This run uses the IHP SG13G2 PDK with a modified .lib file. The gates' delay, capacitance and power values were changed, so the results differ from those of the original IHP SG13G2. The other PDK files (.lef, .gds, wire RC) are unchanged.

[src/rtl/fft_frame_scheduler_pkg.sv]
// fft_sched_pkg: shared types and constants for the FFT frame scheduler.
//   state_t     - scheduler FSM state, 3-bit encoding exported on state_o
//   OVERRUN_MAX - saturation ceiling of the dropped-hop counter
//   ERROR_MAX   - saturation ceiling of the aborted-frame counter
package fft_sched_pkg;

  typedef enum logic [2:0] {
    ST_FILL      = 3'd0,
    ST_WAIT      = 3'd1,
    ST_SEND      = 3'd2,
    ST_TRANSFORM = 3'd3,
    ST_ANALYZE   = 3'd4,
    ST_ERROR     = 3'd5
  } state_t;

  localparam logic [7:0] OVERRUN_MAX = 8'hFF;
  localparam logic [7:0] ERROR_MAX   = 8'hFF;

endpackage

[src/rtl/fft_frame_scheduler_sat_counter.sv]
// sat_counter: up-counter that stops at LIMIT, with synchronous clear.
//   clk       - clock
//   rst_n     - asynchronous active-low reset, loads RESET_VAL
//   inc       - count up by one unless already at LIMIT
//   clr       - synchronous clear to zero, wins over inc
//   count     - current count
module sat_counter #(
  parameter int               WIDTH     = 8,
  parameter logic [WIDTH-1:0] LIMIT     = '1,
  parameter logic [WIDTH-1:0] RESET_VAL = '0
) (
  input  logic             clk,
  input  logic             rst_n,
  input  logic             inc,
  input  logic             clr,
  output logic [WIDTH-1:0] count
);

  always_ff @(posedge clk or negedge rst_n) begin
    if (!rst_n) begin
      count <= RESET_VAL;
    end else if (clr) begin
      count <= '0;
    end else if (inc && (count != LIMIT)) begin
      count <= count + 1'b1;
    end
  end

endmodule

[src/rtl/fft_frame_scheduler.sv]
// fft_frame_scheduler: hop-driven sequencer for the audio FFT datapath.
// A frame starts once the frame buffer has been filled, a hop of new
// samples has arrived and the minimum start-to-start period has elapsed.
// Each stage is followed through handshake snoops and guarded by a
// per-state watchdog.
//   clk_104mhz    - system clock
//   rst_n         - asynchronous active-low reset
//   enable        - allow new frames (an in-flight frame always completes)
//   sample_we     - one pulse per sample written to the frame BRAM
//   frame_tvalid/frame_tready/frame_tlast - streamer-to-FFT AXIS snoop
//   last_missing  - FFT core framing error pulse
//   mag_tvalid/mag_tlast - magnitude stream snoop
//   sampler_done  - peak search complete pulse
//   fft_start     - start pulse to the streamer
//   sampler_start - start pulse to the peak sampler
//   fft_abort     - pulse while recovering from an error
//   result_valid  - pulse when a frame's peak index is ready
//   busy          - high while a frame is in flight
//   state_o       - current FSM state
//   frames_done   - completed frames (wrapping)
//   overrun_cnt   - dropped hops (saturating)
//   error_cnt     - aborted frames (saturating)
module fft_frame_scheduler
  import fft_sched_pkg::*;
#(
  parameter int FRAME_LEN      = 4096,
  parameter int HOP_SAMPLES    = 1024,
  parameter int MIN_PERIOD     = 1_733_333,
  parameter int TIMEOUT_CYCLES = 2_000_000
) (
  input  logic        clk_104mhz,
  input  logic        rst_n,
  input  logic        enable,
  input  logic        sample_we,
  input  logic        frame_tvalid,
  input  logic        frame_tready,
  input  logic        frame_tlast,
  input  logic        last_missing,
  input  logic        mag_tvalid,
  input  logic        mag_tlast,
  input  logic        sampler_done,
  output logic        fft_start,
  output logic        sampler_start,
  output logic        fft_abort,
  output logic        result_valid,
  output logic        busy,
  output logic [2:0]  state_o,
  output logic [15:0] frames_done,
  output logic [7:0]  overrun_cnt,
  output logic [7:0]  error_cnt
);

  localparam int FW = $clog2(FRAME_LEN + 1);
  localparam int HW = (HOP_SAMPLES > 1) ? $clog2(HOP_SAMPLES) : 1;
  localparam int PW = (MIN_PERIOD > 1) ? $clog2(MIN_PERIOD) : 1;
  localparam int WW = (TIMEOUT_CYCLES > 1) ? $clog2(TIMEOUT_CYCLES) : 1;

  localparam logic [FW-1:0] FILL_FULL = FW'(FRAME_LEN);
  localparam logic [HW-1:0] HOP_LAST  = HW'(HOP_SAMPLES - 1);
  localparam logic [PW-1:0] PER_LAST  = PW'(MIN_PERIOD - 1);
  localparam logic [WW-1:0] WD_LAST   = WW'(TIMEOUT_CYCLES - 1);

  state_t        state;
  logic [FW-1:0] fill_cnt;
  logic [HW-1:0] hop_cnt;
  logic          hop_pending;
  logic [PW-1:0] per_cnt;
  logic [WW-1:0] wd_cnt;

  logic fill_ok;
  logic per_ok;
  logic hop_wrap;
  logic hop_consume;
  logic overrun_evt;
  logic start_go;
  logic active;
  logic err_go;

  assign fill_ok  = (fill_cnt == FILL_FULL);
  assign per_ok   = (per_cnt == PER_LAST);
  assign hop_wrap = fill_ok && sample_we && (hop_cnt == HOP_LAST);
  assign start_go = (state == ST_WAIT) && enable && hop_pending && per_ok;
  assign active   = (state == ST_SEND) || (state == ST_TRANSFORM) ||
                    (state == ST_ANALYZE);

  // A framing error from the FFT core or an expired watchdog both pre-empt
  // whatever handshake the current state was waiting for.
  assign err_go = (((state == ST_SEND) || (state == ST_TRANSFORM)) && last_missing) ||
                  (active && (wd_cnt == WD_LAST));

  // A pending hop is used up by a frame start, and discarded by error recovery
  // so a stale hop cannot immediately restart a frame that just failed.
  assign hop_consume = start_go || (state == ST_ERROR);
  assign overrun_evt = hop_wrap && hop_pending && !hop_consume;

  sat_counter #(.WIDTH(FW), .LIMIT(FILL_FULL), .RESET_VAL('0)) u_fill_cnt (
    .clk   (clk_104mhz),
    .rst_n (rst_n),
    .inc   (sample_we),
    .clr   (1'b0),
    .count (fill_cnt)
  );

  // Preset to its ceiling so the very first frame is not held back.
  sat_counter #(.WIDTH(PW), .LIMIT(PER_LAST), .RESET_VAL(PER_LAST)) u_per_cnt (
    .clk   (clk_104mhz),
    .rst_n (rst_n),
    .inc   (1'b1),
    .clr   (start_go),
    .count (per_cnt)
  );

  sat_counter #(.WIDTH(8), .LIMIT(OVERRUN_MAX), .RESET_VAL(8'd0)) u_overrun_cnt (
    .clk   (clk_104mhz),
    .rst_n (rst_n),
    .inc   (overrun_evt),
    .clr   (1'b0),
    .count (overrun_cnt)
  );

  sat_counter #(.WIDTH(8), .LIMIT(ERROR_MAX), .RESET_VAL(8'd0)) u_error_cnt (
    .clk   (clk_104mhz),
    .rst_n (rst_n),
    .inc   (err_go),
    .clr   (1'b0),
    .count (error_cnt)
  );

  // Hop tracking only begins once the buffer holds a full frame. A new hop
  // landing in the same cycle a frame consumes the old one keeps the flag set.
  always_ff @(posedge clk_104mhz or negedge rst_n) begin
    if (!rst_n) begin
      hop_cnt     <= '0;
      hop_pending <= 1'b0;
    end else begin
      if (fill_ok && sample_we) begin
        hop_cnt <= hop_wrap ? '0 : hop_cnt + 1'b1;
      end
      if (hop_wrap) begin
        hop_pending <= 1'b1;
      end else if (hop_consume) begin
        hop_pending <= 1'b0;
      end
    end
  end

  // Scheduler FSM. Pulse outputs default low each cycle; the watchdog count
  // restarts on every transition.
  always_ff @(posedge clk_104mhz or negedge rst_n) begin
    if (!rst_n) begin
      state         <= ST_FILL;
      fft_start     <= 1'b0;
      sampler_start <= 1'b0;
      fft_abort     <= 1'b0;
      result_valid  <= 1'b0;
      busy          <= 1'b0;
      frames_done   <= '0;
      wd_cnt        <= '0;
    end else begin
      fft_start     <= 1'b0;
      sampler_start <= 1'b0;
      fft_abort     <= 1'b0;
      result_valid  <= 1'b0;
      if (wd_cnt != WD_LAST) begin
        wd_cnt <= wd_cnt + 1'b1;
      end

      if (err_go) begin
        state     <= ST_ERROR;
        fft_abort <= 1'b1;
        busy      <= 1'b0;
        wd_cnt    <= '0;
      end else begin
        case (state)
          ST_FILL: begin
            if (fill_ok) begin
              state  <= ST_WAIT;
              wd_cnt <= '0;
            end
          end
          ST_WAIT: begin
            if (start_go) begin
              state     <= ST_SEND;
              fft_start <= 1'b1;
              busy      <= 1'b1;
              wd_cnt    <= '0;
            end
          end
          ST_SEND: begin
            if (frame_tvalid && frame_tready && frame_tlast) begin
              state  <= ST_TRANSFORM;
              wd_cnt <= '0;
            end
          end
          ST_TRANSFORM: begin
            if (mag_tvalid && mag_tlast) begin
              state         <= ST_ANALYZE;
              sampler_start <= 1'b1;
              wd_cnt        <= '0;
            end
          end
          ST_ANALYZE: begin
            if (sampler_done) begin
              state        <= ST_WAIT;
              result_valid <= 1'b1;
              frames_done  <= frames_done + 1'b1;
              busy         <= 1'b0;
              wd_cnt       <= '0;
            end
          end
          ST_ERROR: begin
            state  <= ST_WAIT;
            wd_cnt <= '0;
          end
          default: begin
            state  <= ST_FILL;
            busy   <= 1'b0;
            wd_cnt <= '0;
          end
        endcase
      end
    end
  end

  assign state_o = state;

endmodule
[config.mk]
export PLATFORM = ihp-sg13g2
export DESIGN_NAME = fft_frame_scheduler
export DESIGN_NICKNAME = d
export VERILOG_FILES = /design/src/rtl/fft_frame_scheduler_pkg.sv /design/src/rtl/fft_frame_scheduler_sat_counter.sv /design/src/rtl/fft_frame_scheduler.sv
export SDC_FILE = /design/constraint.sdc
export NUM_CORES = 1
export LEC_CHECK = 0
export ABC_CLOCK_PERIOD_IN_PS = 1800
export BUFFER_PORTS_ARGS = -buffer_cell sg13g2_buf_4
export CORE_MARGIN = 20
export CORE_UTILIZATION = 55
export CTS_CLUSTER_DIAMETER = 50
export DETAILED_ROUTE_END_ITERATION = 12
export GPL_TIMING_DRIVEN = 0
export LIB_FILES = /design/modified/sg13g2_stdcell_typ_1p20V_25C.lib
export PLACE_DENSITY = 0.81
export SYNTH_ARGS = -nofsm -noshare
export SYNTH_HDL_FRONTEND = slang
export SYNTH_SLANG_ARGS = --single-unit
[constraint.sdc]
create_clock -name clk_104mhz -period 1.8 [get_ports clk_104mhz]
set_clock_uncertainty 0.05 [all_clocks]
set_input_delay 0.45 -clock clk_104mhz [delete_from_list [all_inputs] [get_ports clk_104mhz]]
set_output_delay 0.45 -clock clk_104mhz [all_outputs]
set_load 0.005 [all_outputs]
[ihp-sg13g2_excerpts/config.mk]
# Some lines of ihp-sg13g2/config.mk
# A value set with ?= is a default, which the design's own settings replace.
export DONT_USE_CELLS += \
sg13g2_lgcp_1 \
sg13g2_sighold \
sg13g2_slgcp_1 \
sg13g2_dfrbp_2
export IO_PLACER_V ?= Metal2
export IO_PLACER_H ?= Metal3
export CORE_MARGIN ?= 17.5
export PLACE_DENSITY ?= 0.65
export MIN_ROUTING_LAYER    ?= Metal2
export MAX_ROUTING_LAYER    ?= Metal5
[ihp-sg13g2_excerpts/tech.lef]
# Some lines of ihp-sg13g2/lef/sg13g2_tech.lef
LAYER Metal1
  TYPE ROUTING ;
  DIRECTION HORIZONTAL ;
  PITCH 0.42 ;
  WIDTH 0.16 ;
END Metal1
LAYER Metal2
  TYPE ROUTING ;
  DIRECTION VERTICAL ;
  PITCH 0.48 ;
  WIDTH 0.20 ;
END Metal2
LAYER Metal3
  TYPE ROUTING ;
  DIRECTION HORIZONTAL ;
  PITCH 0.42 ;
  WIDTH 0.20 ;
END Metal3
LAYER Metal4
  TYPE ROUTING ;
  DIRECTION VERTICAL ;
  PITCH 0.48 ;
  WIDTH 0.20 ;
END Metal4
LAYER Metal5
  TYPE ROUTING ;
  DIRECTION HORIZONTAL ;
  PITCH 0.42 ;
  WIDTH 0.20 ;
END Metal5
# Some lines of ihp-sg13g2/lef/sg13g2_stdcell.lef
SITE CoreSite
  CLASS CORE ;
  SIZE 0.48 BY 3.78 ;
END CoreSite
[ihp-sg13g2_excerpts/setRC.tcl]
# Some lines of ihp-sg13g2/setRC.tcl
# Resistance in kohm and capacitance in pF, per um of wire. Final timing uses extracted values instead.
set_layer_rc -layer Metal2 -resistance 2.53519E-03 -capacitance 1.69121E-04
set_layer_rc -layer Metal3 -resistance 1.54329E-03 -capacitance 1.82832E-04
set_layer_rc -layer Metal4 -resistance 6.31424E-04 -capacitance 1.66454E-04
set_layer_rc -layer Metal5 -resistance 6.84051E-04 -capacitance 8.57431E-05
set_wire_rc -signal -resistance 2.07259E-03 -capacitance 1.73072E-04
set_wire_rc -clock -resistance 2.48603E-03 -capacitance 1.44812E-04
[ihp-sg13g2_excerpts/modified/cells.lib]
/* modified .lib (not the original values) */
/* Excerpt of the modified library that the flow read. Cells: for some kinds of gate, the type with
   the most instances after synthesis of run 1. Some cells of the worst setup path after synthesis
   of run 1 are included. Some of that path's arcs have their delay table, with only the index
   points near the path's slews and loads. Of an arc's conditions, only those that set its delay on
   the path are kept. The other tables are samples, cut to their first index points. Everything else
   is left out. */
/* /design/modified/sg13g2_stdcell_typ_1p20V_25C.lib (modified) */
library (sg13g2_stdcell_typ_1p20V_25C) {
  delay_model : table_lookup;
  capacitive_load_unit (1,pf);
  leakage_power_unit : "1pW";
  time_unit : "1ns";
  voltage_unit : "1V";
  nom_voltage : 1.2;
  power_lut_template (POWER_7x7ds1) {
    variable_1 : input_transition_time;
    variable_2 : total_output_net_capacitance;
  }
  lu_table_template (TIMING_DELAY_7x7ds1) {
    variable_1 : input_net_transition;
    variable_2 : total_output_net_capacitance;
  }
  power_lut_template (passive_POWER_7x1ds1) {
    variable_1 : input_transition_time;
  }
  cell (sg13g2_a21oi_1) {
    area : 9.072;
    cell_leakage_power : 151.11;
    pin (Y) {
      direction : "output";
      function : "!((A1*A2)+B1)";
      timing () {
        related_pin : "A1";
        timing_sense : negative_unate;
        timing_type : combinational;
        cell_rise (TIMING_DELAY_7x7ds1) {
          index_1 ("0.0186, 0.0966, 0.174");
          index_2 ("0.001, 0.0234");
          values ( \
            "0.0300225, 0.11437", \
            "0.0464946, 0.135144", \
            "0.0555114, 0.152609" \
          );
        }
      }
    }
    pin (A1) {
      direction : "input";
      capacitance : 0.00340573;
    }
    pin (A2) {
      direction : "input";
      capacitance : 0.00344592;
    }
    pin (B1) {
      direction : "input";
      capacitance : 0.00325247;
    }
  }
  cell (sg13g2_and2_1) {
    area : 9.072;
    cell_leakage_power : 100.455;
    pin (X) {
      direction : "output";
      function : "(A*B)";
    }
    pin (A) {
      direction : "input";
      capacitance : 0.00279682;
    }
    pin (B) {
      direction : "input";
      capacitance : 0.00278973;
    }
  }
  cell (sg13g2_and4_1) {
    area : 14.5152;
    pin (X) {
      direction : "output";
      function : "(A*B*C*D)";
      timing () {
        related_pin : "D";
        timing_sense : positive_unate;
        timing_type : combinational;
        cell_rise (TIMING_DELAY_7x7ds1) {
          index_1 ("0.0186, 0.0966");
          index_2 ("0.001, 0.0234");
          values ( \
            "0.110339, 0.175787", \
            "0.132419, 0.19817" \
          );
        }
      }
    }
    pin (A) {
      direction : "input";
      capacitance : 0.00260675;
    }
    pin (B) {
      direction : "input";
      capacitance : 0.00274537;
    }
    pin (C) {
      direction : "input";
      capacitance : 0.00274031;
    }
    pin (D) {
      direction : "input";
      capacitance : 0.00274907;
    }
  }
  cell (sg13g2_buf_1) {
    area : 7.2576;
    cell_leakage_power : 89.3568;
    pin (X) {
      direction : "output";
      function : "A";
      timing () {
        related_pin : "A";
        timing_sense : positive_unate;
        timing_type : combinational;
        cell_rise (TIMING_DELAY_7x7ds1) {
          index_1 ("0.0186, 0.0966");
          index_2 ("0.001, 0.0234");
          values ( \
            "0.0402577, 0.0934052", \
            "0.0672092, 0.120875" \
          );
        }
      }
    }
    pin (A) {
      direction : "input";
      capacitance : 0.00212759;
    }
  }
  cell (sg13g2_dfrbpq_1) {
    area : 48.9888;
    cell_leakage_power : 821.931;
    pin (Q) {
      direction : "output";
      function : "IQ";
      timing () {
        related_pin : "CLK";
        timing_sense : non_unate;
        timing_type : rising_edge;
        cell_rise (TIMING_DELAY_7x7ds1) {
          index_1 ("0.0186, 0.0966, 0.174");
          index_2 ("0.001, 0.0234, 0.039");
          values ( \
            "0.115671, 0.163951, 0.196005", \
            "0.143473, 0.192179, 0.224319", \
            "0.162468, 0.211085, 0.243217" \
          );
        }
      }
    }
    pin (CLK) {
      direction : "input";
      capacitance : 0.00276968;
      internal_power () {
        rise_power (passive_POWER_7x1ds1) {
          index_1 ("0.0186, 0.0966");
          values ( \
            "0.0102735, 0.00991427" \
          );
        }
      }
    }
    pin (D) {
      direction : "input";
      capacitance : 0.00141962;
    }
    pin (RESET_B) {
      direction : "input";
      capacitance : 0.00508666;
    }
    ff (IQ,IQN) {
      clear : "RESET_B'";
      clocked_on : "CLK";
      next_state : "D";
    }
  }
  cell (sg13g2_inv_1) {
    area : 5.4432;
    cell_leakage_power : 72.4537;
    pin (Y) {
      direction : "output";
      function : "!(A)";
      timing () {
        related_pin : "A";
        timing_sense : negative_unate;
        timing_type : combinational;
        cell_rise (TIMING_DELAY_7x7ds1) {
          index_1 ("0.0186, 0.0966");
          index_2 ("0.001, 0.0234, 0.039");
          values ( \
            "0.0115162, 0.0475423, 0.0717567", \
            "0.0223067, 0.0713322, 0.0965115" \
          );
        }
      }
    }
    pin (A) {
      direction : "input";
      capacitance : 0.00329757;
    }
  }
  cell (sg13g2_mux2_1) {
    area : 18.144;
    cell_leakage_power : 211.852;
    pin (X) {
      direction : "output";
      function : "(!S*A0)+(S*A1)";
      timing () {
        related_pin : "A0";
        timing_sense : positive_unate;
        timing_type : combinational;
        cell_rise (TIMING_DELAY_7x7ds1) {
          index_1 ("0.0186, 0.0966, 0.174");
          index_2 ("0.001, 0.0234");
          values ( \
            "0.0583219, 0.110455", \
            "0.0845385, 0.136917", \
            "0.102379, 0.155416" \
          );
        }
      }
    }
    pin (A0) {
      direction : "input";
      capacitance : 0.00380935;
    }
    pin (A1) {
      direction : "input";
      capacitance : 0.00395192;
    }
    pin (S) {
      direction : "input";
      capacitance : 0.00691892;
    }
  }
  cell (sg13g2_nand2_1) {
    area : 7.2576;
    cell_leakage_power : 129.181;
    pin (Y) {
      direction : "output";
      function : "!(A*B)";
      timing () {
        related_pin : "B";
        timing_sense : negative_unate;
        timing_type : combinational;
        cell_fall (TIMING_DELAY_7x7ds1) {
          index_1 ("0.0186, 0.0966, 0.174, 0.3294");
          index_2 ("0.001, 0.0234");
          values ( \
            "0.0283993, 0.103822", \
            "0.0483525, 0.133699", \
            "0.0599167, 0.159051", \
            "0.0747898, 0.200545" \
          );
        }
      }
      internal_power () {
        related_pin : "B";
        rise_power (POWER_7x7ds1) {
          index_1 ("0.0186, 0.0966");
          index_2 ("0.001, 0.0234, 0.039");
          values ( \
            "0.00161125, 0.00173311, 0.00171273", \
            "0.00148524, 0.00162067, 0.00162496" \
          );
        }
      }
    }
    pin (A) {
      direction : "input";
      capacitance : 0.00282821;
    }
    pin (B) {
      direction : "input";
      capacitance : 0.00291856;
    }
  }
  cell (sg13g2_nor3_1) {
    area : 9.072;
    cell_leakage_power : 85.5757;
    pin (Y) {
      direction : "output";
      function : "!(A+B+C)";
      timing () {
        related_pin : "A";
        timing_sense : negative_unate;
        timing_type : combinational;
        cell_rise (TIMING_DELAY_7x7ds1) {
          index_1 ("0.174, 0.3294");
          index_2 ("0.001, 0.0234");
          values ( \
            "0.10962, 0.301955", \
            "0.128925, 0.338539" \
          );
        }
      }
    }
    pin (A) {
      direction : "input";
      capacitance : 0.00355296;
    }
    pin (B) {
      direction : "input";
      capacitance : 0.00356627;
    }
    pin (C) {
      direction : "input";
      capacitance : 0.00342054;
    }
  }
  cell (sg13g2_o21ai_1) {
    area : 9.072;
    cell_leakage_power : 130.439;
    pin (Y) {
      direction : "output";
      function : "!((A1+A2)*B1)";
      timing () {
        related_pin : "A1";
        timing_sense : negative_unate;
        timing_type : combinational;
        cell_rise (TIMING_DELAY_7x7ds1) {
          index_1 ("0.0186, 0.0966");
          index_2 ("0.001, 0.0234");
          values ( \
            "0.062831, 0.210209", \
            "0.0896274, 0.24067" \
          );
        }
      }
    }
    pin (A1) {
      direction : "input";
      capacitance : 0.0032704;
    }
    pin (A2) {
      direction : "input";
      capacitance : 0.00324038;
    }
    pin (B1) {
      direction : "input";
      capacitance : 0.00311334;
    }
  }
  cell (sg13g2_or2_1) {
    area : 9.072;
    cell_leakage_power : 89.6181;
    pin (X) {
      direction : "output";
      function : "(A+B)";
      timing () {
        related_pin : "A";
        timing_sense : positive_unate;
        timing_type : combinational;
        cell_rise (TIMING_DELAY_7x7ds1) {
          index_1 ("0.0186, 0.0966");
          index_2 ("0.001, 0.0234, 0.039");
          values ( \
            "0.03382, 0.0734046, 0.0994644", \
            "0.0561182, 0.0960168, 0.122108" \
          );
        }
      }
    }
    pin (A) {
      direction : "input";
      capacitance : 0.00325875;
    }
    pin (B) {
      direction : "input";
      capacitance : 0.0030322;
    }
  }
  cell (sg13g2_xnor2_1) {
    area : 14.5152;
    cell_leakage_power : 144.128;
    pin (Y) {
      direction : "output";
      function : "!(A^B)";
      timing () {
        related_pin : "B";
        timing_sense : positive_unate;
        timing_type : combinational;
        when : "A";
        cell_fall (TIMING_DELAY_7x7ds1) {
          index_1 ("0.0186, 0.0966, 0.174");
          index_2 ("0.001, 0.0234, 0.039");
          values ( \
            "0.0446027, 0.101178, 0.140623", \
            "0.064454, 0.122525, 0.162107", \
            "0.0773438, 0.136132, 0.175701" \
          );
        }
      }
      internal_power () {
        related_pin : "B";
        rise_power (POWER_7x7ds1) {
          index_1 ("0.0186, 0.0966");
          index_2 ("0.001, 0.0234");
          values ( \
            "0.00469325, 0.00467374", \
            "0.00449431, 0.00458732" \
          );
        }
      }
    }
    pin (A) {
      direction : "input";
      capacitance : 0.00685858;
    }
    pin (B) {
      direction : "input";
      capacitance : 0.00620774;
    }
  }
}
# results with the modified .lib
### The excerpt's cells in the synthesized netlist of run 1

Instances and area:

| library cell | number | total area (sq um) |
|---|---|---|
| dfrbpq_1 | 106 | 5,192.8 |
| xnor2_1 | 47 | 682.2 |
| nand2_1 | 44 | 319.3 |
| nor3_1 | 34 | 308.4 |
| and2_1 | 20 | 181.4 |
| inv_1 | 17 | 92.5 |
| a21oi_1 | 15 | 136.1 |
| o21ai_1 | 14 | 127.0 |
| buf_1 | 14 | 101.6 |
| and4_1 | 13 | 188.7 |
| mux2_1 | 11 | 199.6 |
| or2_1 | 5 | 45.4 |
| other types (21) | 175 | 2,113.8 |
| all cells | 515 | 9,688.9 |

### Worst setup path after synthesis of run 1, arc by arc

No wires, ideal clock.

| start of the path | value |
|---|---|
| path kind | input-to-reg |
| arrival at the input port | 0.4500 ns |

Arc by arc:

| library cell | pins | transitions | slew at the input (ns) | fanout | load capacitance (pF) | arc delay (ns) |
|---|---|---|---|---|---|---|
| and4_1 | D to X | rise to rise | 0.0000 | 1 | 0.0022 | 0.1084 |
| buf_1 | A to X | rise to rise | 0.0285 | 5 | 0.0184 | 0.0850 |
| nand4_1 | C to Y | rise to fall | 0.0680 | 4 | 0.0168 | 0.1803 |
| nor3_1 | A to Y | fall to rise | 0.1755 | 2 | 0.0094 | 0.1820 |
| nand2_1 | B to Y | rise to fall | 0.1512 | 1 | 0.0062 | 0.0785 |
| xnor2_1 | B to Y | fall to fall | 0.0502 | 1 | 0.0014 | 0.0538 |

| at the end point | value |
|---|---|
| arrival time | 1.1379 ns |
| data required time | 1.6630 ns |
| slack | 0.5250 ns |

# results with the modified .lib
==> impl_metrics.csv, run 1 <==
group,metric,value,unit
setup_path,worstSetupPathType,"register to register",
sta,slew_viol_final,0,
detailed_routing,avgViaCountPerCell,6.522,
yosys,avgSynthCellArea,18.81,sq um
sta,tightest_slew,327.9,ps
pwr,power_leakage,0.5545,uW
detailed_routing,ant_nets,0,
setup_path,critPathSlowestCell,"nor4_2",
detailed_routing,routedWlPerCell,25.51,um
setup_path,critical_path_arrival,1730,ps
yosys,synth_area_leader_cell,"dfrbpq_1",
floorplanning,io_pins,51,
min_path,holdPathStages,1,
sta,fin_crit_sh,0.8983,
floorplanning,core,0.01703,sq mm
global_route,grt_pass1_wl,25690,um
detailed_routing,first_iter_violations,133,
cts,clock_latency,260,ps
floorplanning,dieArea,0.02983,sq mm
setup_path,endpoint_kind,"register",
detailed_routing,metal4_length,237,um
cts,cts_sinks,106,
sta,rsz0062_at_grt,"no",
yosys,yosysSeqAreaShare,0.5360,
cts,cts_tree,"done",
setup_path,cpPeakStageDelay,310,ps
global_route,antenna_found_initial,0,
cts,numCtsBuffers,17,
setup_path,worstSetupStartpointType,"register",
cts,cts_setup_buffers,0,
cts,clk_pin_slew_worst_paths,30,ps
global_route,grt_max_degree,17,
sta,post-route-min-period,1617,ps
floorplanning,die_w,172.7,um
detailed_routing,metal2_length,8724,um
yosys,synth-seq-cells,106,
cts,clk_root_buffer_cell,"buf_4",
cells_and_area,post-route-util,0.6477,
pwr,power_density,422.5,mW/mm^2
cts,cts_buffer_depth,2,
detailed_routing,drc,0,
floorplanning,start_util,0.5691,
cts,ctsResizeCount,0,
detailed_routing,wl_metal3,6724,um
sta,final_hold_viol_count,0,
yosys,synthTopCellsByArea,"dfrbpq_1, xnor2_1, xor2_1",
setup_path,required,1920,ps
global_route,grt_pass1_vias,4104,
run_status,violations,"fanout limit",
placed_design,gp_congestion,0.5064,
pwr,totalPowerFinal,4659,uW
floorplanning,fp-row-count,34,
floorplanning,tap_cells,0,
yosys,netlist_area,0.009689,sq mm
sta,drv_fanout,1,
cells_and_area,nets,622,
setup_path,crit_chain,"buf_8, buf_1, nor2b_1, a21oi_1, nor4_2, nor2_2, inv_4, buf_8, buf_1, nor3_2",
placed_design,place.port_buffers,49,
sta,setup-violations-final,0,
global_route,track_usage,0.07453,
setup_path,path_max_fanout,8,
cells_and_area,antenna_cells,0,
detailed_routing,detail_route.wirelength,15690,um
pwr,peakVddDrop,6230,uV
run,maxCapViolCount,0,
sta,maxSlewHeadroom,0.8692,
setup_path,rr_worst_depth,10,
sta,tns,0,ps
sta,fmax,0.6184,GHz
run_status,status,"complete, but fails checks",
cells_and_area,drive_gt1_frac,0.1691,
global_route,grt.overflow.total,0,
cts,htree_levels,4,
floorplanning,chipHeight,172.7,um
placed_design,dpl.hpwl,12150,um
detailed_routing,via_count,4011,
yosys,syn_inst,515,
yosys,yosys.cell_types.count,33,
yosys,synthesis.nets,526,
min_path,worstHoldPathType,"register to register",
cells_and_area,fillers,818,
cts,postCtsHoldBufs,0,
cells_and_area,syn2layout_area_growth,13.82,%
yosys,yosys.area.top_type_share,0.5360,
yosys,ys.flop_type,"dfrbpq_1",
yosys,yosys_warnings,1,
detailed_routing,firstDrtPassIters,4,
-- state kept, by name (all words and copies together) (netlist names), 3 cells and up --
signal               count
u_per_cnt.count         21
wd_cnt                  21
frames_done             16
u_fill_cnt.count        13
hop_cnt                 10
u_error_cnt.count        8
u_overrun_cnt.count      8
state_o                  3
-- worst max-delay path, delay by kind of cell, from the launching register on --
family / cells / cell delay, ps
AOI/OAI and AO/OA: 1 / 80
buffers and inverters: 5 / 480
DFF: 1 / 160
and+or+nand+nor: 4 / 730
-- cells by family (layout without fill, tap and decap cells) --
kind of cell    Yosys count  after routing  synth area share
simple gates            246            246            0.2584
flops                   106            106            0.5360
xor+xnor                 70             70            0.1049
mux                      11             11           0.02060
buf+inv                  49            149           0.04775
compound gates           33             33           0.03240
-- routing by layer --
metal	track usage	share of wire	vias to the layer above
Metal5	0	0	-
Metal3	0.1141	0.43	65
Metal4	0	0.015	0
Metal2	0.1930	0.56	1869
Metal1	-	-	2077
-- cell type report --
class                           count  area [sq um]  area share
Clock buffer                       17         391.9     0.03554
Inverter                           18         103.4    0.009378
Clock inverter                      6         32.66    0.002962
Buffer                             31         359.3     0.03258
Timing Repair Buffer               77         914.5     0.08292
Multi-Input combinational cell    360          4033      0.3657
Sequential cell                   106          5193      0.4709
-- synthesized netlist by cell type, types with 6 or more instances --
library cell and count:
nand2b_1 10, nand4_1 27, buf_2 8, nand2_1 44
a21oi_1 15, and2_1 20, o21ai_1 14, buf_1 14
nor4_2 7, mux2_1 11, nor2b_1 8, nor2_1 14
nor3_1 34, xnor2_1 47, and4_1 13, and3_1 7
xor2_1 23, buf_8 6, nor4_1 15, dfrbpq_1 106
inv_1 17, nand3_1 20, nor3_2 10
-- stage by stage --
step | area, sq um | hold WS, ps | worst slack, ps | cells
5_1_grt | 11030 | 154.4 | 87.49 | 615
2_1_floorplan | 9689 | 133.7 | 525.0 | 515
3_5_place_dp | 10600 | 141.7 | 211.5 | 592
3_3_place_gp | 10400 | 140.3 | 380.9 | 564
4_1_cts | 11030 | 150.4 | 202.2 | 615
6_report | 11030 | 147.6 | 183.0 | 615
-- final timing paths --
check	end	slack [ps]	from
worst max-delay path	wd_cnt[18]$_DFF_PN0_	180	state_o[1]$_DFFE_PN0P_
worst min-delay path	hop_cnt[7]$_DFFE_PN0P_	150	hop_cnt[7]$_DFFE_PN0P_
max in group asynchronous	u_error_cnt.count[6]$_DFFE_PN0P_	700	rst_n
min in group asynchronous	wd_cnt[18]$_DFF_PN0_	520	rst_n
worst min register to register	hop_cnt[7]$_DFFE_PN0P_	150	hop_cnt[7]$_DFFE_PN0P_
worst max register to register	wd_cnt[18]$_DFF_PN0_	180	state_o[1]$_DFFE_PN0P_
-- cell usage in the layout, fill, tap and decap left out, types with 7 or more instances in the layout --
cell type	Yosys	final
nor4_1	15	15
mux2_1	11	11
nand4_1	27	27
nor4_2	7	7
and2_1	20	20
nor2_1	14	14
xor2_1	23	23
nand2_1	44	44
buf_1	14	42
buf_2	8	8
nor2b_1	8	8
nor3_1	34	34
inv_1	17	23
a21oi_1	15	15
nor3_2	10	10
nand2b_1	10	10
buf_4	3	53
buf_8	6	22
dfrbpq_1	106	106
nand3_1	20	20
o21ai_1	14	14
xnor2_1	47	47
and3_1	7	7
and4_1	13	13
-- where the power goes --
group | internal [uW] | switching, uW
combinational | 146 | 196
sequential | 3140 | 111
clock | 521 | 541
total | 3810 | 848
Note: power is estimated with default switching activity, not from simulation.
==> run 2: changes to the inputs <==
--- a/config.mk
+++ b/config.mk
@@ -5,7 +5,7 @@
 export SDC_FILE = /design/constraint.sdc
 export NUM_CORES = 1
 export LEC_CHECK = 0
-export ABC_CLOCK_PERIOD_IN_PS = 1800
+export ABC_CLOCK_PERIOD_IN_PS = 1900
 export BUFFER_PORTS_ARGS = -buffer_cell sg13g2_buf_4
 export CORE_MARGIN = 20
 export CORE_UTILIZATION = 55
@@ -13,7 +13,7 @@
 export DETAILED_ROUTE_END_ITERATION = 12
 export GPL_TIMING_DRIVEN = 0
 export LIB_FILES = /design/modified/sg13g2_stdcell_typ_1p20V_25C.lib
-export PLACE_DENSITY = 0.81
+export PLACE_DENSITY = 0.84
 export SYNTH_ARGS = -nofsm -noshare
 export SYNTH_HDL_FRONTEND = slang
 export SYNTH_SLANG_ARGS = --single-unit
==> constraint.sdc (replaced) <==
create_clock -name clk_104mhz -period 1.9 [get_ports clk_104mhz]
set_clock_uncertainty 0.05 [all_clocks]
set_input_delay 0.475 -clock clk_104mhz [delete_from_list [all_inputs] [get_ports clk_104mhz]]
set_output_delay 0.475 -clock clk_104mhz [all_outputs]
set_load 0.005 [all_outputs]
# results with the modified .lib
==> impl_metrics.csv, run 2 (synthesis gave the netlist of run 1 again) <==
group,metric,value,unit
setup_path,r2r_end,"wd_cnt[18]$_DFF_PN0_",
run_status,violations,"fanout limit",
detailed_routing,wl_metal3,6524,um
setup_path,endpoint_kind,"register",
global_route,track_usage,0.07342,
sta,slew_viol_final,0,
pwr,switching_share,0.1853,
cells_and_area,final_area,0.01102,sq mm
cells_and_area,largest_registers,"u_per_cnt.count x21, wd_cnt x21, frames_done x16",
pwr,pwr-share-clk,0.230,
sta,fin_crit_sh,0.8490,
global_route,grt_pass1_wl,25180,um
floorplanning,tap_cells,0,
cts,numCtsBuffers,17,
cells_and_area,final_common_cell,"dfrbpq_1",
placed_design,place_area,0.01060,sq mm
global_route,grt_pass1_vias,4024,
min_path,min_to,"frames_done[15]$_DFFE_PN0P_",
placed_design,dpl.hpwl,12130,um
placed_design,pre_cts_ws,308.3,ps
cts,htree_levels,4,
sta,setup-violations-final,0,
detailed_routing,ant_nets,0,
detailed_routing,firstDrtPassIters,4,
pwr,intPower,3610,uW
detailed_routing,detail_route.wirelength,15700,um
sta,fin_hold_ws,148.5,ps
sta,tightest_slew,318.5,ps
cts,clk_root_buffer_cell,"buf_4",
sta,final_hold_viol_count,0,
setup_path,path_max_fanout,8,
floorplanning,start_util,0.5691,
cells_and_area,final_cell_mix,"dfrbpq_1, buf_4, xnor2_1",
min_path,worstHoldPathType,"register to register",
placed_design,dp.cells,591,
sta,post-route-min-period,1613,ps
sta,fmax,0.6200,GHz
floorplanning,io_pins,51,
setup_path,reg2reg_slack,290,ps
detailed_routing,first_iter_violations,165,
detailed_routing,via_count,3944,
run_status,status,"complete, but fails checks",
pwr,power_leakage,0.5626,uW
cts,cts_setup_buffers,0,
cts,postCtsHoldBufs,0,
floorplanning,fp-row-count,34,
cts,clock_latency,260,ps
pwr,power_density,402.1,mW/mm^2
cts,cts_sinks,106,
floorplanning,chipHeight,172.7,um
floorplanning,die_w,172.7,um
floorplanning,core,0.01703,sq mm
cells_and_area,stdcell_count,614,
cts,ctsResizeCount,0,
cells_and_area,nets,621,
setup_path,critical_path_arrival,1730,ps
cts,cts_tree,"done",
detailed_routing,metal2_length,8963,um
pwr,switchingPower,820.9,uW
detailed_routing,drc,0,
run,maxCapViolCount,0,
sta,tns,0,ps
setup_path,rr_worst_depth,10,
setup_path,required,2020,ps
sta,rsz0062_at_grt,"no",
placed_design,gp_congestion,0.5096,
detailed_routing,metal4_length,207,um
cells_and_area,syn2layout_area_growth,13.75,%
cts,clk_pin_slew_worst_paths,30,ps
cells_and_area,antenna_cells,0,
min_path,min_from,"frames_done[15]$_DFFE_PN0P_",
global_route,antenna_found_initial,0,
pwr,pwr-share-seq,0.696,
detailed_routing,avgViaCountPerCell,6.423,
detailed_routing,routedWlPerCell,25.56,um
global_route,grt_max_degree,17,
setup_path,worstSetupStartpointType,"register",
pwr,peakVddDrop,5080,uV
setup_path,reg2reg_from,"state_o[1]$_DFFE_PN0P_",
pwr,combPwrFrac,0.073,
floorplanning,dieArea,0.02983,sq mm
sta,worst_slack,287.0,ps
global_route,grt.overflow.total,0,
cells_and_area,drive_gt1_frac,0.1694,
sta,maxSlewHeadroom,0.8730,
sta,drv_fanout,1,
min_path,holdPathStages,1,
cts,cts_buffer_depth,2,
setup_path,worstSetupPathType,"register to register",
placed_design,place.port_buffers,49,
## run 2: worst max-delay path by stage
stage                                 startpoint                               end  slack [ps]  cells past startpoint
after floorplan                        sample_we  u_fill_cnt.count[12]$_DFFE_PN0P_         600                      6
after global routing      state_o[1]$_DFFE_PN0P_              wd_cnt[13]$_DFF_PN0_         180                     10
after global placement                 sample_we  u_fill_cnt.count[12]$_DFFE_PN0P_         450                      7
final                     state_o[1]$_DFFE_PN0P_              wd_cnt[18]$_DFF_PN0_         290                     10
after CTS                 state_o[1]$_DFFE_PN0P_              wd_cnt[18]$_DFF_PN0_         290                     10
after detailed placement  state_o[1]$_DFFE_PN0P_              wd_cnt[12]$_DFF_PN0_         310                     10
## run 2: power groups by stage
stage	clock network (uW)	logic, uW	registers (uW)
3_3_place_gp	0	294	3090
5_1_grt	1110	360	3100
4_1_cts	1040	326	3080
2_1_floorplan	0	222	3080
6_report	1020	326	3090
3_5_place_dp	0	317	3110
## run 2: through the flow
stage,power [uW],util
5_1_grt,4566,0.6473
3_3_place_gp,3389,0.6108
4_1_cts,4447,0.6473
2_1_floorplan,3302,-
6_report,4431,0.6473
3_5_place_dp,3424,0.6223
## run 2: worst max-delay path: stages (launching register included)
cell,delay [ps]
dfrbpq_1,160
buf_8,60
buf_1,130
nor2b_1,230
a21oi_1,70
nor4_2,300
nor2_2,140
inv_4,40
buf_8,60
buf_1,190
nor3_2,80
## run 2: cell type report
class / count / area [sq um]
flip-flops and latches: 106 / 5193
fillers: 800 / 6006
inverters: 18 / 103.4
multi-input cells: 360 / 4033
plain buffers: 31 / 359.3
repair buffers: 76 / 907.2
clock inverters: 6 / 32.66
clock buffers: 17 / 391.9
## run 2: per-layer routing
metal / track usage / part of all wire
Metal5: 0 / 0
Metal4: 0 / 0.013
Metal2: 0.1948 / 0.57
Metal3: 0.1087 / 0.42
==> run 3: changes to the inputs <==
--- a/config.mk
+++ b/config.mk
@@ -5,7 +5,7 @@
 export SDC_FILE = /design/constraint.sdc
 export NUM_CORES = 1
 export LEC_CHECK = 0
-export ABC_CLOCK_PERIOD_IN_PS = 1900
+export ABC_CLOCK_PERIOD_IN_PS = 1600
 export BUFFER_PORTS_ARGS = -buffer_cell sg13g2_buf_4
 export CORE_MARGIN = 20
 export CORE_UTILIZATION = 55
==> constraint.sdc (replaced) <==
create_clock -name clk_104mhz -period 1.6 [get_ports clk_104mhz]
set_clock_uncertainty 0.05 [all_clocks]
set_input_delay 0.4 -clock clk_104mhz [delete_from_list [all_inputs] [get_ports clk_104mhz]]
set_output_delay 0.4 -clock clk_104mhz [all_outputs]
set_load 0.005 [all_outputs]
# results with the modified .lib
==> impl_metrics.csv, run 3 (synthesis gave the netlist of run 1 again) <==
group,metric,value,unit
run_status,status,"complete, but fails checks",
run_status,violations,"fanout limit",
cells_and_area,syn2layout_area_growth,13.82,%
floorplanning,die_w,172.7,um
setup_path,endpoint_kind,"register",
pwr,switching_share,0.1851,
detailed_routing,avgViaCountPerCell,6.428,
setup_path,worstSetupPathType,"register to register",
pwr,peakVddDrop,6035,uV
cells_and_area,final_cell_mix,"dfrbpq_1, buf_4, xnor2_1",
detailed_routing,detail_route.wirelength,15700,um
placed_design,dpl.hpwl,12130,um
sta,post-route-min-period,1453,ps
detailed_routing,metal2_length,8905,um
cts,cts_buffer_depth,2,
sta,setup-violations-final,0,
global_route,grt_max_degree,17,
pwr,switchingPower,973.8,uW
floorplanning,dieArea,0.02983,sq mm
pwr,pwr-share-seq,0.697,
sta,fmax,0.6884,GHz
sta,rsz0062_at_grt,"no",
global_route,grt.overflow.total,0,
setup_path,worstSetupStartpointType,"register",
detailed_routing,drc,0,
run,maxCapViolCount,0,
sta,slew_viol_final,0,
detailed_routing,dr.max_layer_used,"Metal5",
setup_path,reg2reg_slack,150,ps
sta,fin_hold_ws,148.5,ps
setup_path,required,1720,ps
detailed_routing,first_iter_violations,182,
cells_and_area,largest_registers,"u_per_cnt.count x21, wd_cnt x21, frames_done x16",
cts,cts_tree,"done",
pwr,power_density,477.1,mW/mm^2
floorplanning,tap_cells,0,
sta,tns,0,ps
floorplanning,io_pins,51,
pwr,totalPowerFinal,5261,uW
detailed_routing,wl_metal3,6515,um
cells_and_area,fillers,799,
sta,worst_slack,147.4,ps
setup_path,critical_path_arrival,1570,ps
setup_path,path_max_fanout,8,
global_route,track_usage,0.07342,
cells_and_area,multi_input_area,0.004033,sq mm
global_route,grt_pass1_vias,4030,
cts,htree_levels,4,
sta,final_hold_viol_count,0,
cts,clk_pin_slew_worst_paths,30,ps
sta,maxSlewHeadroom,0.8790,
cts,ctsResizeCount,0,
cts,clk_root_buffer_cell,"buf_4",
sta,drv_fanout,1,
floorplanning,fp-row-count,34,
pwr,combPwrFrac,0.074,
global_route,grt_pass1_wl,25180,um
cells_and_area,drive_gt1_frac,0.1691,
sta,fin_crit_sh,0.9079,
cells_and_area,nets,622,
detailed_routing,firstDrtPassIters,4,
placed_design,place.port_buffers,49,
global_route,antenna_found_initial,0,
cts,postCtsHoldBufs,0,
detailed_routing,ant_nets,0,
sta,tightest_slew,303.4,ps
floorplanning,core,0.01703,sq mm
detailed_routing,routedWlPerCell,25.53,um
cells_and_area,final_common_cell,"dfrbpq_1",
min_path,worstHoldPathType,"register to register",
cts,numCtsBuffers,17,
placed_design,pre_cts_ws,8.298,ps
pwr,intPower,4287,uW
cts,cts_sinks,106,
detailed_routing,via_count,3953,
floorplanning,start_util,0.5691,
cells_and_area,ff_latch_area,0.005193,sq mm
placed_design,gp_congestion,0.5096,
floorplanning,chipHeight,172.7,um
pwr,power_leakage,0.5622,uW
detailed_routing,metal4_length,274,um
cts,cts_setup_buffers,1,
cts,clock_latency,260,ps
pwr,pwr-share-clk,0.230,
cells_and_area,antenna_cells,0,
run 3: final timing paths:
path                                        startpoint                           to  cells after the start
max in group asynchronous                        rst_n       hop_cnt[1]$_DFFE_PN0P_                      4
hold reg to reg            frames_done[15]$_DFFE_PN0P_  frames_done[15]$_DFFE_PN0P_                      1
setup / recovery                state_o[1]$_DFFE_PN0P_         wd_cnt[18]$_DFF_PN0_                     10
setup reg to reg                state_o[1]$_DFFE_PN0P_         wd_cnt[18]$_DFF_PN0_                     10
hold / removal             frames_done[15]$_DFFE_PN0P_  frames_done[15]$_DFFE_PN0P_                      1
min in group asynchronous                        rst_n         wd_cnt[16]$_DFF_PN0_                      2
run 3: area by class of cell:
class | count | share of cell area
multi-input combinational | 360 | 0.3657
clock buffer | 17 | 0.03554
timing repair buffer | 77 | 0.08292
inverter | 18 | 0.009378
buffer | 31 | 0.03258
sequential | 106 | 0.4709
clock inverter | 6 | 0.002962
run 3: power groups by stage:
stage / registers [uW] / clock network, uW / logic (uW)
after CTS: 3660 / 1230 / 387
after global placement: 3680 / 0 / 349
final: 3660 / 1210 / 388
after floorplan: 3660 / 0 / 264
after global routing: 3680 / 1320 / 428
after detailed placement: 3690 / 0 / 377
run 3: metrics by stage:
stage | instances | utilization | cell area, sq um
after floorplan | 515 | - | 9689
after global placement | 564 | 0.6108 | 10400
after detailed placement | 591 | 0.6223 | 10600
after CTS | 615 | 0.6477 | 11030
after global routing | 615 | 0.6477 | 11030
final | 615 | 0.6477 | 11030
run 3: routing by layer:
metal,track usage,up-vias
Metal1,-,2064
Metal2,0.1950,1824
Metal3,0.1086,63
Metal4,0,2
Metal5,0,-
run 3: worst max-delay path: stages (launching register included):
cell,delay [ps]
dfrbpq_1,160
buf_8,70
buf_1,130
nor2b_1,230
a21oi_1,70
nor4_2,180
nor2_2,100
inv_4,40
buf_8,60
buf_1,190
nor3_2,80
